<file path="config.mk">
export PLATFORM = ihp-sg13g2
export DESIGN_NAME = load_store_unit
export DESIGN_NICKNAME = d
export VERILOG_FILES = /design/src/rtl/load_store_unit.sv
export SDC_FILE = /design/constraint.sdc
export NUM_CORES = 1
export LEC_CHECK = 0
export BUFFER_PORTS_ARGS = -buffer_cell sg13g2_buf_1
export CAP_MARGIN = 20
export CORE_MARGIN = 25
export CORE_UTILIZATION = 35
export DETAILED_ROUTE_END_ITERATION = 12
export HOLD_SLACK_MARGIN = 0.15
export SYNTH_ARGS = -nofsm -noshare
export SYNTH_HDL_FRONTEND = slang
export SYNTH_SLANG_ARGS = --single-unit
</file>
<file path="constraint.sdc">
create_clock -name clock -period 1.1 [get_ports clock]
set_clock_uncertainty 0.05 [all_clocks]
set_input_delay 0.055 -clock clock [delete_from_list [all_inputs] [get_ports clock]]
set_output_delay 0.055 -clock clock [all_outputs]
set_load 0.02 [all_outputs]
</file>
<file path="src/rtl/load_store_unit.sv">
// Load/store unit: drives a word-organised single-port RAM from pipeline requests,
// adding sign/zero extension, splitting of word-crossing accesses and a response pulse.
module load_store_unit #(
   parameter int XLEN             = 32,
   parameter bit SPLIT_MISALIGNED = 1'b1
) (
   input  logic            clock,
   input  logic            reset_n,
   input  logic            req_valid,
   output logic            req_ready,
   input  logic            req_is_store,
   input  logic [XLEN-1:0] req_addr,
   input  logic [XLEN-1:0] req_wdata,
   input  logic [1:0]      req_width,
   input  logic            req_unsigned,
   output logic            resp_valid,
   output logic [XLEN-1:0] resp_rdata,
   output logic            resp_error,
   output logic [XLEN-1:0] mem_addr,
   output logic [XLEN-1:0] mem_w_data,
   output logic [1:0]      mem_w_width,
   output logic            mem_w_enable,
   input  logic [XLEN-1:0] mem_r_data
);

   typedef enum logic [1:0] {
      WRITE_BYTE     = 2'b00,
      WRITE_HALFWORD = 2'b01,
      WRITE_WORD     = 2'b10
   } write_width_t;

   typedef enum logic [1:0] {
      S_IDLE,
      S_LOAD_HI,
      S_ST_BYTES
   } state_t;

   state_t          r_state;
   state_t          w_stateNext;
   logic [XLEN-1:0] r_addr;
   logic [XLEN-1:0] r_wdata;
   logic [XLEN-1:0] r_lo;
   logic [2:0]      r_size;
   logic [2:0]      r_idx;
   logic            r_unsigned;
   logic            r_respPend;
   logic            r_respLoad;
   logic            r_respErr;
   logic            r_respCross;

   logic            w_pendNext;
   logic            w_pendLoad;
   logic            w_pendErr;
   logic            w_pendCross;
   logic            w_wen;
   logic [2:0]      w_size;
   logic            w_legal;
   logic            w_cross;
   logic            w_accept;
   logic [XLEN-1:0] w_nextWord;
   logic [XLEN-1:0] w_merged;
   logic [XLEN-1:0] w_raw;
   logic [XLEN-1:0] w_ext;

   always_comb begin
      w_size  = 3'd0;
      w_legal = 1'b1;
      case (req_width)
         WRITE_BYTE:     w_size = 3'd1;
         WRITE_HALFWORD: w_size = 3'd2;
         WRITE_WORD:     w_size = 3'd4;
         default:        w_legal = 1'b0;
      endcase
   end

   assign w_cross    = ({2'b00, req_addr[1:0]} + {1'b0, w_size}) > 4'd4;
   assign req_ready  = (r_state == S_IDLE);
   assign w_accept   = req_valid && req_ready;
   assign w_nextWord = {r_addr[XLEN-1:2], 2'b00} + XLEN'(4);

   // The first RAM access of every request comes straight from the req_* inputs.
   always_comb begin
      w_stateNext = r_state;
      w_pendNext  = 1'b0;
      w_pendLoad  = 1'b0;
      w_pendErr   = 1'b0;
      w_pendCross = 1'b0;
      w_wen       = 1'b0;
      mem_addr    = req_addr;
      mem_w_data  = req_wdata;
      mem_w_width = req_width;
      case (r_state)
         S_IDLE: begin
            if (req_valid) begin
               if (!w_legal || (w_cross && !SPLIT_MISALIGNED)) begin
                  w_pendNext = 1'b1;
                  w_pendErr  = 1'b1;
               end else if (!w_cross) begin
                  w_pendNext = 1'b1;
                  w_pendLoad = !req_is_store;
                  w_wen      = req_is_store;
               end else if (!req_is_store) begin
                  w_stateNext = S_LOAD_HI;
               end else begin
                  w_wen       = 1'b1;
                  mem_w_width = WRITE_BYTE;
                  w_stateNext = S_ST_BYTES;
               end
            end
         end
         S_LOAD_HI: begin
            mem_addr    = w_nextWord;
            w_stateNext = S_IDLE;
            w_pendNext  = 1'b1;
            w_pendLoad  = 1'b1;
            w_pendCross = 1'b1;
         end
         S_ST_BYTES: begin
            mem_addr    = r_addr + XLEN'(r_idx);
            mem_w_data  = r_wdata >> {r_idx, 3'b000};
            mem_w_width = WRITE_BYTE;
            w_wen       = 1'b1;
            if (r_idx == r_size - 3'd1) begin
               w_stateNext = S_IDLE;
               w_pendNext  = 1'b1;
            end
         end
         default: w_stateNext = S_IDLE;
      endcase
   end

   assign mem_w_enable = w_wen & reset_n;

   always_ff @(posedge clock or negedge reset_n) begin
      if (!reset_n) r_state <= S_IDLE;
      else          r_state <= w_stateNext;
   end

   always_ff @(posedge clock or negedge reset_n) begin
      if (!reset_n) begin
         r_respPend  <= 1'b0;
         r_respLoad  <= 1'b0;
         r_respErr   <= 1'b0;
         r_respCross <= 1'b0;
         r_addr      <= '0;
         r_wdata     <= '0;
         r_lo        <= '0;
         r_size      <= 3'd0;
         r_idx       <= 3'd0;
         r_unsigned  <= 1'b0;
      end else begin
         r_respPend  <= w_pendNext;
         r_respLoad  <= w_pendLoad;
         r_respErr   <= w_pendErr;
         r_respCross <= w_pendCross;
         if (w_accept) begin
            r_addr     <= req_addr;
            r_wdata    <= req_wdata;
            r_size     <= w_size;
            r_unsigned <= req_unsigned;
            r_idx      <= 3'd1;
         end else if (r_state == S_ST_BYTES) begin
            r_idx <= r_idx + 3'd1;
         end
         if (r_state == S_LOAD_HI) r_lo <= mem_r_data;
      end
   end

   // The low read already arrives shifted down with zero-filled top bytes, so OR merges cleanly.
   assign w_merged = r_lo | (mem_r_data << {(3'd4 - {1'b0, r_addr[1:0]}), 3'b000});
   assign w_raw    = r_respCross ? w_merged : mem_r_data;

   always_comb begin
      case (r_size)
         3'd1:    w_ext = {{(XLEN-8){~r_unsigned & w_raw[7]}}, w_raw[7:0]};
         3'd2:    w_ext = {{(XLEN-16){~r_unsigned & w_raw[15]}}, w_raw[15:0]};
         default: w_ext = w_raw;
      endcase
   end

   assign resp_valid = r_respPend;
   assign resp_error = r_respPend & r_respErr;
   assign resp_rdata = (r_respPend && r_respLoad) ? w_ext : '0;

endmodule
</file>
==> impl_results.md, run 1 <==
* Period utilization at 158.3%
* Number of synthesis warnings at 1
* DR vias/cell at roughly 6.1
* Yosys cell types at 34
* Cells along the critical path: and3_2, a221oi_1, buf_8, buf_8, nor3_2, a21oi_2, a221oi_1, o21ai_1, buf_2
* Worst-path clk slew at roughly 30 ps
* Kind of critical path: reg -> out
* # diodes at 0
* CTS tree: done
* Vias at 9291
* Worst-Margin Slew at roughly 290 ps
* I/O pins at 205
* Worst setup SP type: register
* Clock Path Buffers at 2
* Compound-Gate Fraction of Synth Area at 16.65%
* Net Count, Synth at ~1100
* Post-layout min period at 1741 ps
* Synthesized area at approximately 14000 sq um
* Crit path DAT at 1640 ps
* Port bufs at around 200
* Tapcells at 0
* Hpwl dp at 33560 um
* Placed insts at 1346
* Site Rows at 53
* Synth top area cells: dfrbpq_1 (37%), mux2_1 (16%), a21oi_1 (5.9%)
* Die ar. at 63810 sq um
* Pwr Total at between 20 and 25 mW
* Multiplexer area fraction after synthesis at 16.04%
* Max-fanout violation count at 1
* Worst setup margin at -641.2 ps
* Total track usage at 8.837%
* Core area at 40480 sq um
* Top-count cell post-synth: mux2_1
* Remaining DRCs at 0
* Drt pass-1 iters at 5
* 1st-iter DRT viols at 582
* Post-synth top cells: mux2_1 (127), dfrbpq_1 (109), a21oi_1 (93), o21ai_1 (85), nand2_1 (67)
* Max-Cap Viols at 0
* TNS Setup at -43920 ps
* Die height at 252.6 um
* Status: finished, violations left
* Vias in the first global route at 9335
* PwrDens at a little under 1000 nW/um^2
* Required time of the critical path at 1000 ps
* Final Max Tran Viols at 0
* HP Start: req_is_store
* Hold Vio Cnt, Final at 0
* Largest net degree at the start of global routing at 17
* R2R setup slack at -90 ps
* Post-synthesis simple-gate area fraction at approximately 21%
* Nets at 1619
* Max Freq at ~570 MHz
* Area grow syn2layout at 58.65%
* Synthesized flop and latch total at 109
* CTS H-tree depth at 4
* Later-pin clock latency in the skew report at 300 ps
* First-pass GRT wire length at 66380 um
* RSZ-0062 raised after global routing: true
* R2R depth at 9
* Setup Viol. Count Final at 142
* Worst R2R Start: r_state[0]$_DFFE_PN0P_
* Sequential area share after synthesis at a little under two fifths
* Ys flop type: dfrbpq_1
* Failing checks: fanout limit, setup timing
* Setup crit end kind: output port
* Hold WC Path Type: in -> reg
* Min Hold Slack at 152.0 ps
* Hold EP: r_respLoad$_DFF_PN0_
* Peak supply drop at 14.30 mV
* Post-Synthesis Cells at 951
* Cell taking the most area after synthesis: dfrbpq_1
* CTS sink cnt at 109
* Finished Core Util at ~56%
* Fin cells at roughly 1500
* Worst reg2reg endpoint: r_wdata[0]$_DFFE_PN0P_
* LEAKAGE at 1333 nW
* Congestion Overflow GR at 0
* Mapped Avg Cell Area at 15.11 sq um
* Setup crit start: r_addr[1]$_DFFE_PN0P_
* Share of layout cells above drive strength 1 at 26.17%
* Top-area cell type share of the netlist area at 37.17%
* Worst rel slew slack at roughly nine tenths
* Post-DRT Antenna Nets at 0
* Die X-Extent at 252.6 um
* RePlAce Congestion at 0.5850
* Largest family of logic cells by synthesized area: simple AND/OR/NAND/NOR gates
* Slowest stage delay, CP at roughly 200 ps
* Hold depth at 4
* Worst Path Max Fanout at 7
* Worst path slowest cell: dfrbpq_2
* Xor/xnor share of the synthesized area at 1.415%
* WL/cell at 30.23 um
* Starting Density at 35.49%
* Drt total wl at roughly 46000 um
* Initial antenna violation count at 0
* Root buf cell: buf_8
* Cts bufs inserted at 17
-- how the worst max path moves through the flow --
stage	endpoint	cells past startpoint
after floorplan	mem_addr[10]	9
after CTS	mem_addr[6]	8
after global placement	mem_addr[29]	9
final	mem_addr[6]	9
after detailed placement	mem_addr[6]	8
after global routing	mem_addr[6]	8
-- layout make-up --
| type | instances | area, sq um |
|---|---|---|
| multi-input combinational | 703 | 8339 |
| clock inverter | 3 | 16.33 |
| clock buffer | 17 | 749.3 |
| inverter | 43 | 259.5 |
| timing repair buffer | 642 | 8063 |
| fill | 2157 | 17690 |
| sequential | 109 | 5365 |
-- layer usage --
metal   global-route usage, %  up-vias  wire [um]
Metal1                      -     4578          -
Metal2                  21.72     4389      23890
Metal3                  14.04      322      19790
Metal4                 0.3988        2       2172
Metal5                      0        -         10
-- layout by cell type (no fill, tap or decap), types with 29 or more instances in the layout --
cell type and instances:
buf_1 291, mux2_1 127, dlygate4sd3_1 105, buf_2 104
buf_8 96, dfrbpq_1 95, o21ai_1 85, nand2_1 55
a21oi_2 52, a22oi_1 48, a21oi_1 42, inv_1 36
buf_4 34, nand3_1 33, and2_1 30, nor2_1 29
-- through the flow --
step / instance area (sq um) / setup slack, ps
finish: 22790 / -641.2
global route: 22790 / -787.8
CTS: 21300 / -638.6
detailed placement: 17740 / -327.7
global placement: 17740 / -292.0
floorplan: 14560 / -155.3
-- cell families after synthesis --
kind of cell | Yosys count
flip-flops | 109
XOR/XNOR | 14
AND/OR/NAND/NOR | 317
multiplexers | 127
buffers and inverters | 139
AO/OA/AOI/OAI | 245
-- sequential cells by signal (all words and copies together) (netlist names) --
register,cells
resp_valid,1
r_respErr,1
r_addr,32
r_wdata,32
r_state,2
r_respCross,1
r_size,3
r_idx,3
r_respLoad,1
r_unsigned,1
r_lo,32
-- critical path: cells and delay by family, from the launching register on --
family / cells / cell delay [ps]
compound gates: 4 / 520
buf+inv: 3 / 330
flops: 1 / 200
simple gates: 2 / 290
-- power by group --
part	internal (mW)	switching (mW)
Clock	2.19	1.19
Sequential	7.40	0.692
Combinational	5.64	4.99
-- repair_timing --
| item | CTS | global route |
|---|---|---|
| resized for setup | 205 | 208 |
| endpoints found under the hold margin | 115 | 5 |
| setup buffers | 24 | 33 |
| pin swaps | 50 | 94 |
| endpoints found under the setup margin | 199 | 198 |
| hold buffers | 105 | 3 |
Power figures use the tool's default switching activity.
==> inputs of run 2 (changes only) <==
- CELL_PAD_IN_SITES_DETAIL_PLACEMENT: unset -> 1
- CELL_PAD_IN_SITES_GLOBAL_PLACEMENT: unset -> 1
- CORE_MARGIN: 25 -> 22
- PLACE_DENSITY_LB_ADDON: unset -> 0.1
- SKIP_CTS_REPAIR_TIMING: unset -> 1
==> impl_results.md, run 2 (synthesis results as in run 1) <==
* Status: finished, violations left
* Failing checks: fanout limit, setup timing
* WL/cell at 31.23 um (+3.3%)
* Drt pass-1 iters at 4 (-1)
* Peak supply drop at 19.84 mV (+39%)
* Port bufs at 204 (unchanged)
* Vias at 8743 (-5.9%)
* Site Rows at 53 (unchanged)
* Worst path slowest cell: dfrbpq_2
* Hold WC Path Type: in -> reg
* CTS sink cnt at 109 (unchanged)
* Die ar. at 60810 sq um (-4.7%)
* Root buf cell: buf_8
* Clk pwr share at 15.5% (+0.2 points)
* Reg power frac at 36.8% (+0.2 points)
* Starting Density at 35.49% (unchanged)
* # diodes at 0 (unchanged)
* 1st-iter DRT viols at 367 (-37%)
* RePlAce Congestion at 0.5456 (-6.7%)
* Clock Path Buffers at 2 (unchanged)
* Die height at 246.6 um (-2.4%)
* CTS H-tree depth at 4 (unchanged)
* Congestion Overflow GR at 0 (unchanged)
* Area grow syn2layout at 54.00%
* Crit path top cell by count: buf_2
* R2R setup slack at -120 ps (-30 ps)
* Crit path DAT at 1620 ps (-20 ps)
* Hpwl dp at 35710 um (+6.4%)
* Worst setup margin at -628.0 ps (+13.25 ps)
* I/O pins at 205 (unchanged)
* Max-Cap Viols at 0 (unchanged)
* Placed insts at 1334 (-0.89%)
* Filler Cell Count at 2719 (+26%)
* Total track usage at 9.253% (+0.42 points)
* Setup crit end kind: output port
* R2R depth at 9 (unchanged)
* Drt total wl at 46310 um (+0.98%)
* First-pass GRT wire length at 64790 um (-2.4%)
* Fin cells at 1483 (-2.2%)
* Internal Power at 15.17 mW (-0.39%)
* Worst Path Max Fanout at 7 (unchanged)
* Tapcells at 0 (unchanged)
* Hold EP: r_idx[0]$_DFFE_PN0P_
* Period utilization at 157.1% (-1.2 points)
* Cells along the critical path: a21o_1, a221oi_1, buf_8, buf_2, nor3_2, nand4_1, xor2_1, o21ai_1, buf_2
* Initial antenna violation count at 0 (unchanged)
* Comb pwr share at 47.7% (-0.4 points)
* Worst-Margin Slew at 249.7 ps (-40.54 ps)
* LEAKAGE at 1210 nW (-9.3%)
* Hold depth at 5 (+1)
* Largest net degree at the start of global routing at 17 (unchanged)
* HP Start: req_valid
* Later-pin clock latency in the skew report at 300 ps (about the same)
* Slowest stage delay, CP at 200 ps (about the same)
* Cts bufs inserted at 17 (unchanged)
* Final Max Tran Viols at 0 (unchanged)
* Worst R2R Start: r_state[0]$_DFFE_PN0P_
* Max Freq at 578.7 MHz (+0.77%)
* Die X-Extent at 246.6 um (-2.4%)
* Worst rel slew slack at 90.04% (+1.6 points)
* Vias in the first global route at 8948 (-4.1%)
* Sw Share at 31.13% (+0.050 points)
* Share of layout cells above drive strength 1 at 21.98% (-4.2 points)
* Core area at 40480 sq um (unchanged)
* RSZ-0062 raised after global routing: true
* Commonest non-fill, non-tap cells in the layout: buf_1 (285), mux2_1 (127), dlygate4sd3_1 (103), buf_2 (103), dfrbpq_1 (97)
* Worst reg2reg endpoint: r_wdata[5]$_DFFE_PN0P_
* Kind of critical path: reg -> out
* Worst setup SP type: register
* Min Hold Slack at 117.7 ps (-34.29 ps)
* Hold Vio Cnt, Final at 0 (unchanged)
* Worst-path clk slew at 30 ps (about the same)
* Most common cell after layout, fill and taps aside: buf_1
* PwrDens at 995.8 nW/um^2 (+2.7%)
* Post-layout min period at 1728 ps (-13.25 ps)
* Crit-path leading delay family: compound AO/OA/AOI/OAI gates
* Required time of the critical path at 1000 ps (about the same)
* Remaining DRCs at 0 (unchanged)
* Buffers & Inverters on Critical Path at 3 (unchanged)
* Max-fanout violation count at 1 (unchanged)
* Nets at 1585 (-2.1%)
* Finished Core Util at 54.65% (-1.6 points)
* Switching power at 6.859 mW (-0.15%)
* CTS tree: done
* Post-DRT Antenna Nets at 0 (unchanged)
* Biggest regs: r_addr x32, r_lo x32, r_wdata x32
* DR vias/cell at 5.895 (-3.7%)
* Setup Viol. Count Final at 184 (+30%)
## run 2: cell types whose count changed in the layout (fill, tap and decap cells not counted), moves of 5 or more
| cell | change |
|---|---|
| inv_1 | +6 |
| a21oi_1 | +23 |
| a21oi_2 | -23 |
| buf_4 | -13 |
| buf_1 | -6 |
| buf_8 | -14 |
| inv_2 | -5 |
## run 2: how the worst max path moves through the flow
| stage | start | to | depth (start not counted) |
|---|---|---|---|
| floorplan | r_addr[0]$_DFFE_PN0P_ | mem_addr[10] | 9 |
| global placement | r_addr[0]$_DFFE_PN0P_ | resp_rdata[29] | 8 |
| detailed placement | r_addr[0]$_DFFE_PN0P_ | resp_rdata[29] | 8 |
| CTS | r_addr[0]$_DFFE_PN0P_ | resp_rdata[29] | 8 |
| global route | r_addr[0]$_DFFE_PN0P_ | mem_addr[21] | 9 |
| finish | r_idx[0]$_DFFE_PN0P_ | mem_addr[21] | 9 |
## run 2: stage by stage
stage / total power [mW] / setup TNS, ps / cell area (sq um) / worst slack (ps)
2_1_floorplan: 13.35 / -2905 / 14560 / -155.3
3_3_place_gp: 16.45 / -29390 / 17740 / -349.6
3_5_place_dp: 16.59 / -34460 / 17740 / -385.1
4_1_cts: 20.05 / -67600 / 18500 / -710.7
5_1_grt: 23.20 / -61830 / 22120 / -723.8
6_report: 22.03 / -45570 / 22120 / -628.0
## run 2: layout make-up
cell class	count	area (sq um)	share of cell area, %
multi-input combinational	703	8165	36.90
inverter	43	252.2	1.140
clock buffer	17	749.3	3.387
clock inverter	3	16.33	0.07381
timing repair buffer	608	7581	34.26
sequential	109	5362	24.23
## run 2: power by group through the flow
stage                     clock network, mW  logic, mW  registers, mW
final                                  3.41       10.5           8.11
after CTS                              3.45       8.55           8.05
after global placement                    0       8.40           8.06
after global routing                   3.58       11.4           8.25
after detailed placement                  0       8.49           8.10
after floorplan                           0       5.53           7.81
## run 2: worst min-delay path, delay by kind of cell
| kind | cells | cell delay [ps] |
|---|---|---|
| buf+inv | 2 | 190 |
| compound gates | 1 | 60 |
| simple gates | 2 | 130 |
## run 2: metal layers
layer | share of wire, % | routed length [um] | vias to the layer above | global-route usage [%]
Metal1 | - | - | 4509 | -
Metal5 | 0 | 0 | - | 0
Metal3 | 44 | 20290 | 117 | 15.05
Metal4 | 1.9 | 879 | 0 | 0.09269
Metal2 | 54 | 25140 | 4117 | 22.67
==> inputs of run 3 (changes only) <==
--- a/config.mk
+++ b/config.mk
@@ -13,4 +13,6 @@
 export CORE_UTILIZATION = 35
+export CTS_CLUSTER_DIAMETER = 60
 export DETAILED_ROUTE_END_ITERATION = 12
 export HOLD_SLACK_MARGIN = 0.15
+export MAX_ROUTING_LAYER = Metal4
 export PLACE_DENSITY_LB_ADDON = 0.1
--- a/constraint.sdc
+++ b/constraint.sdc
@@ -4,2 +4,2 @@
 set_output_delay 0.055 -clock clock [all_outputs]
-set_load 0.02 [all_outputs]
+set_load 0.1 [all_outputs]
==> impl_results.md, run 3 (synthesis results as in run 1) <==
* 1st-iter DRT viols at 385 (+4.9%)
* CTS H-tree depth at 4 (unchanged)
* CP Capture Point: mem_addr[14]
* Sw Share at 38.09% (+7.0 points)
* Setup Viol. Count Final at 174 (-5.4%)
* WL/cell at 30.88 um (-1.1%)
* Vias at 8797 (+0.62%)
* Slowest stage delay, CP at 330 ps (+130 ps)
* Period utilization at 171.6% (+15 points)
* Share of layout cells above drive strength 1 at 24.58% (+2.6 points)
* Pwr Total at 25.84 mW (+17%)
* R2R depth at 9 (unchanged)
* Commonest non-fill, non-tap cells in the layout: buf_1 (295), mux2_1 (127), buf_8 (121), dlygate4sd3_1 (104), dfrbpq_1 (92)
* DR vias/cell at 5.861 (-0.59%)
* Post-layout min period at 1888 ps (+159.6 ps)
* # diodes at 0 (unchanged)
* Worst path slowest cell: a221oi_1
* Hpwl dp at 35850 um (+0.40%)
* Placed insts at 1338 (+0.30%)
* Core area at 40480 sq um (unchanged)
* R2R setup slack at -230 ps (-110 ps)
* Cts bufs inserted at 17 (unchanged)
* Congestion Overflow GR at 0 (unchanged)
* Worst rel slew slack at 86.00% (-4.0 points)
* Wire length on Metal3 at 20760 um (+2.3%)
* Worst-path clk slew at 30 ps (about the same)
* Die ar. at 60810 sq um (unchanged)
* CTS sink cnt at 109 (unchanged)
* Peak supply drop at 21.62 mV (+9.0%)
* Setup crit end kind: output port
* Max-fanout violation count at 1 (unchanged)
* Die height at 246.6 um (unchanged)
* Setup crit start: r_idx[0]$_DFFE_PN0P_
* Required time of the critical path at 1000 ps (about the same)
* Tapcells at 0 (unchanged)
* Worst setup SP type: register
* Switching power at 9.842 mW (+43%)
* Hold Vio Cnt, Final at 0 (unchanged)
* Port bufs at 204 (unchanged)
* Worst Path Max Fanout at 5 (-2)
* Nets at 1591 (+0.38%)
* RSZ-0062 raised after global routing: true
* Clk pwr share at 14.0% (-1.5 points)
* Max-Cap Viols at 0 (unchanged)
* First-pass GRT wire length at 65710 um (+1.4%)
* Kind of critical path: reg -> out
* Later-pin clock latency in the skew report at 300 ps (about the same)
* PwrDens at 1125 nW/um^2 (+13%)
* Fin cells at 1501 (+1.2%)
* Final Max Tran Viols at 0 (unchanged)
* Reg power frac at 31.4% (-5.4 points)
* Root buf cell: buf_8
* CTS tree: done
* LEAKAGE at 1186 nW (-2.0%)
* RePlAce Congestion at 0.6907 (+27%)
* Remaining DRCs at 0 (unchanged)
* Total track usage at 12.94% (+3.7 points)
* Vias in the first global route at 9080 (+1.5%)
* Worst setup margin at -787.6 ps (-159.6 ps)
* Crit path DAT at 1780 ps (+160 ps)
* Die X-Extent at 246.6 um (unchanged)
* Failing checks: fanout limit, setup timing
* DR WL Metal4 at 843 um (-4.1%)
* Largest net degree at the start of global routing at 17 (unchanged)
* WL Metal2 at 24750 um (-1.5%)
* Site Rows at 53 (unchanged)
* Most common cell after layout, fill and taps aside: buf_1
* Max Freq at 529.8 MHz (-8.5%)
* Post-DRT Antenna Nets at 0 (unchanged)
* Internal Power at 16.00 mW (+5.5%)
* Starting Density at 35.49% (unchanged)
* Cells along the critical path: a21o_1, a221oi_1, buf_2, nor3_2, o21ai_1, buf_2, buf_8, o21ai_1, nand2_2, buf_8
* Drt pass-1 iters at 4 (unchanged)
* Comb pwr share at 54.7% (+7.0 points)
* Worst-Margin Slew at 351.2 ps (+101.4 ps)
* Biggest regs: r_addr x32, r_lo x32, r_wdata x32
* Worst reg2reg endpoint: r_wdata[29]$_DFFE_PN0P_
* I/O pins at 205 (unchanged)
* Clock Path Buffers at 2 (unchanged)
* Status: finished, violations left
* Drt total wl at 46360 um (+0.10%)
* Worst R2R Start: r_state[1]$_DFFE_PN0P_
* Area grow syn2layout at 59.93%
* Hold WC Path Type: in -> reg
* Initial antenna violation count at 0 (unchanged)
-- run 3: changes by cell type in the layout (fill, tap and decap cells not counted), sizes merged --
cell	before	now
buf	522	539
dlygate4sd3	103	104
-- run 3: final cells by class --
class                           instances  area (sq um)
Clock buffer                           29         836.4
Timing Repair Buffer                  614          8250
Sequential cell                       109          5371
Inverter                               43         315.7
Fill cell                            2662         17510
Clock inverter                          3         16.33
Multi-Input combinational cell        703          8187
-- run 3: power by group through the flow --
stage               sequential (mW)  combinational, mW  clock (mW)
floorplan                      7.86               8.60           0
global route                   8.26               15.0        3.80
detailed placement             8.10               13.2           0
finish                         8.10               14.1        3.61
global placement               8.05               13.1           0
CTS                            8.06               13.3        3.64
-- run 3: metrics by stage --
stage / hold WS [ps] / instance area, sq um / utilization, % / setup TNS, ps / setup WS (ps)
2_1_floorplan: 97.94 / 14890 / - / -22330 / -703.2
3_3_place_gp: 197.9 / 19580 / 48.38 / -39260 / -471.7
3_5_place_dp: 203.1 / 19590 / 48.39 / -41830 / -524.6
4_1_cts: -138.1 / 20440 / 50.50 / -75250 / -870.5
5_1_grt: 111.8 / 22980 / 56.75 / -77890 / -930.7
6_report: 104.3 / 22980 / 56.75 / -61260 / -787.6
-- run 3: layer usage --
layer / global-route usage, % / share of wire [%] / vias up
Metal2: 22.32 / 53 / 4125
Metal5: - / 0 / -
Metal1: - / - / 4542
Metal4: 0 / 1.8 / 0
Metal3: 15.73 / 45 / 130
-- run 3: critical path: cells and delay by family (launching register included) --
family	cells	cell delay [ps]
DFF	1	190
and+or+nand+nor	2	100
AOI/OAI and AO/OA	4	680
buffers and inverters	4	500
-- run 3: worst min-delay path by stage --
| stage | from | end | slack, ps | cells after the start |
|---|---|---|---|---|
| finish | req_valid | r_size[0]$_DFFE_PN0P_ | 100 | 5 |
| global route | req_valid | r_size[0]$_DFFE_PN0P_ | 110 | 5 |
| CTS | req_unsigned | r_unsigned$_DFFE_PN0P_ | -140 | 2 |
| detailed placement | req_addr[8] | r_addr[8]$_DFFE_PN0P_ | 200 | 3 |
| global placement | req_addr[8] | r_addr[8]$_DFFE_PN0P_ | 200 | 3 |
| floorplan | reset_n | r_addr[0]$_DFFE_PN0P_ | 100 | 0 |
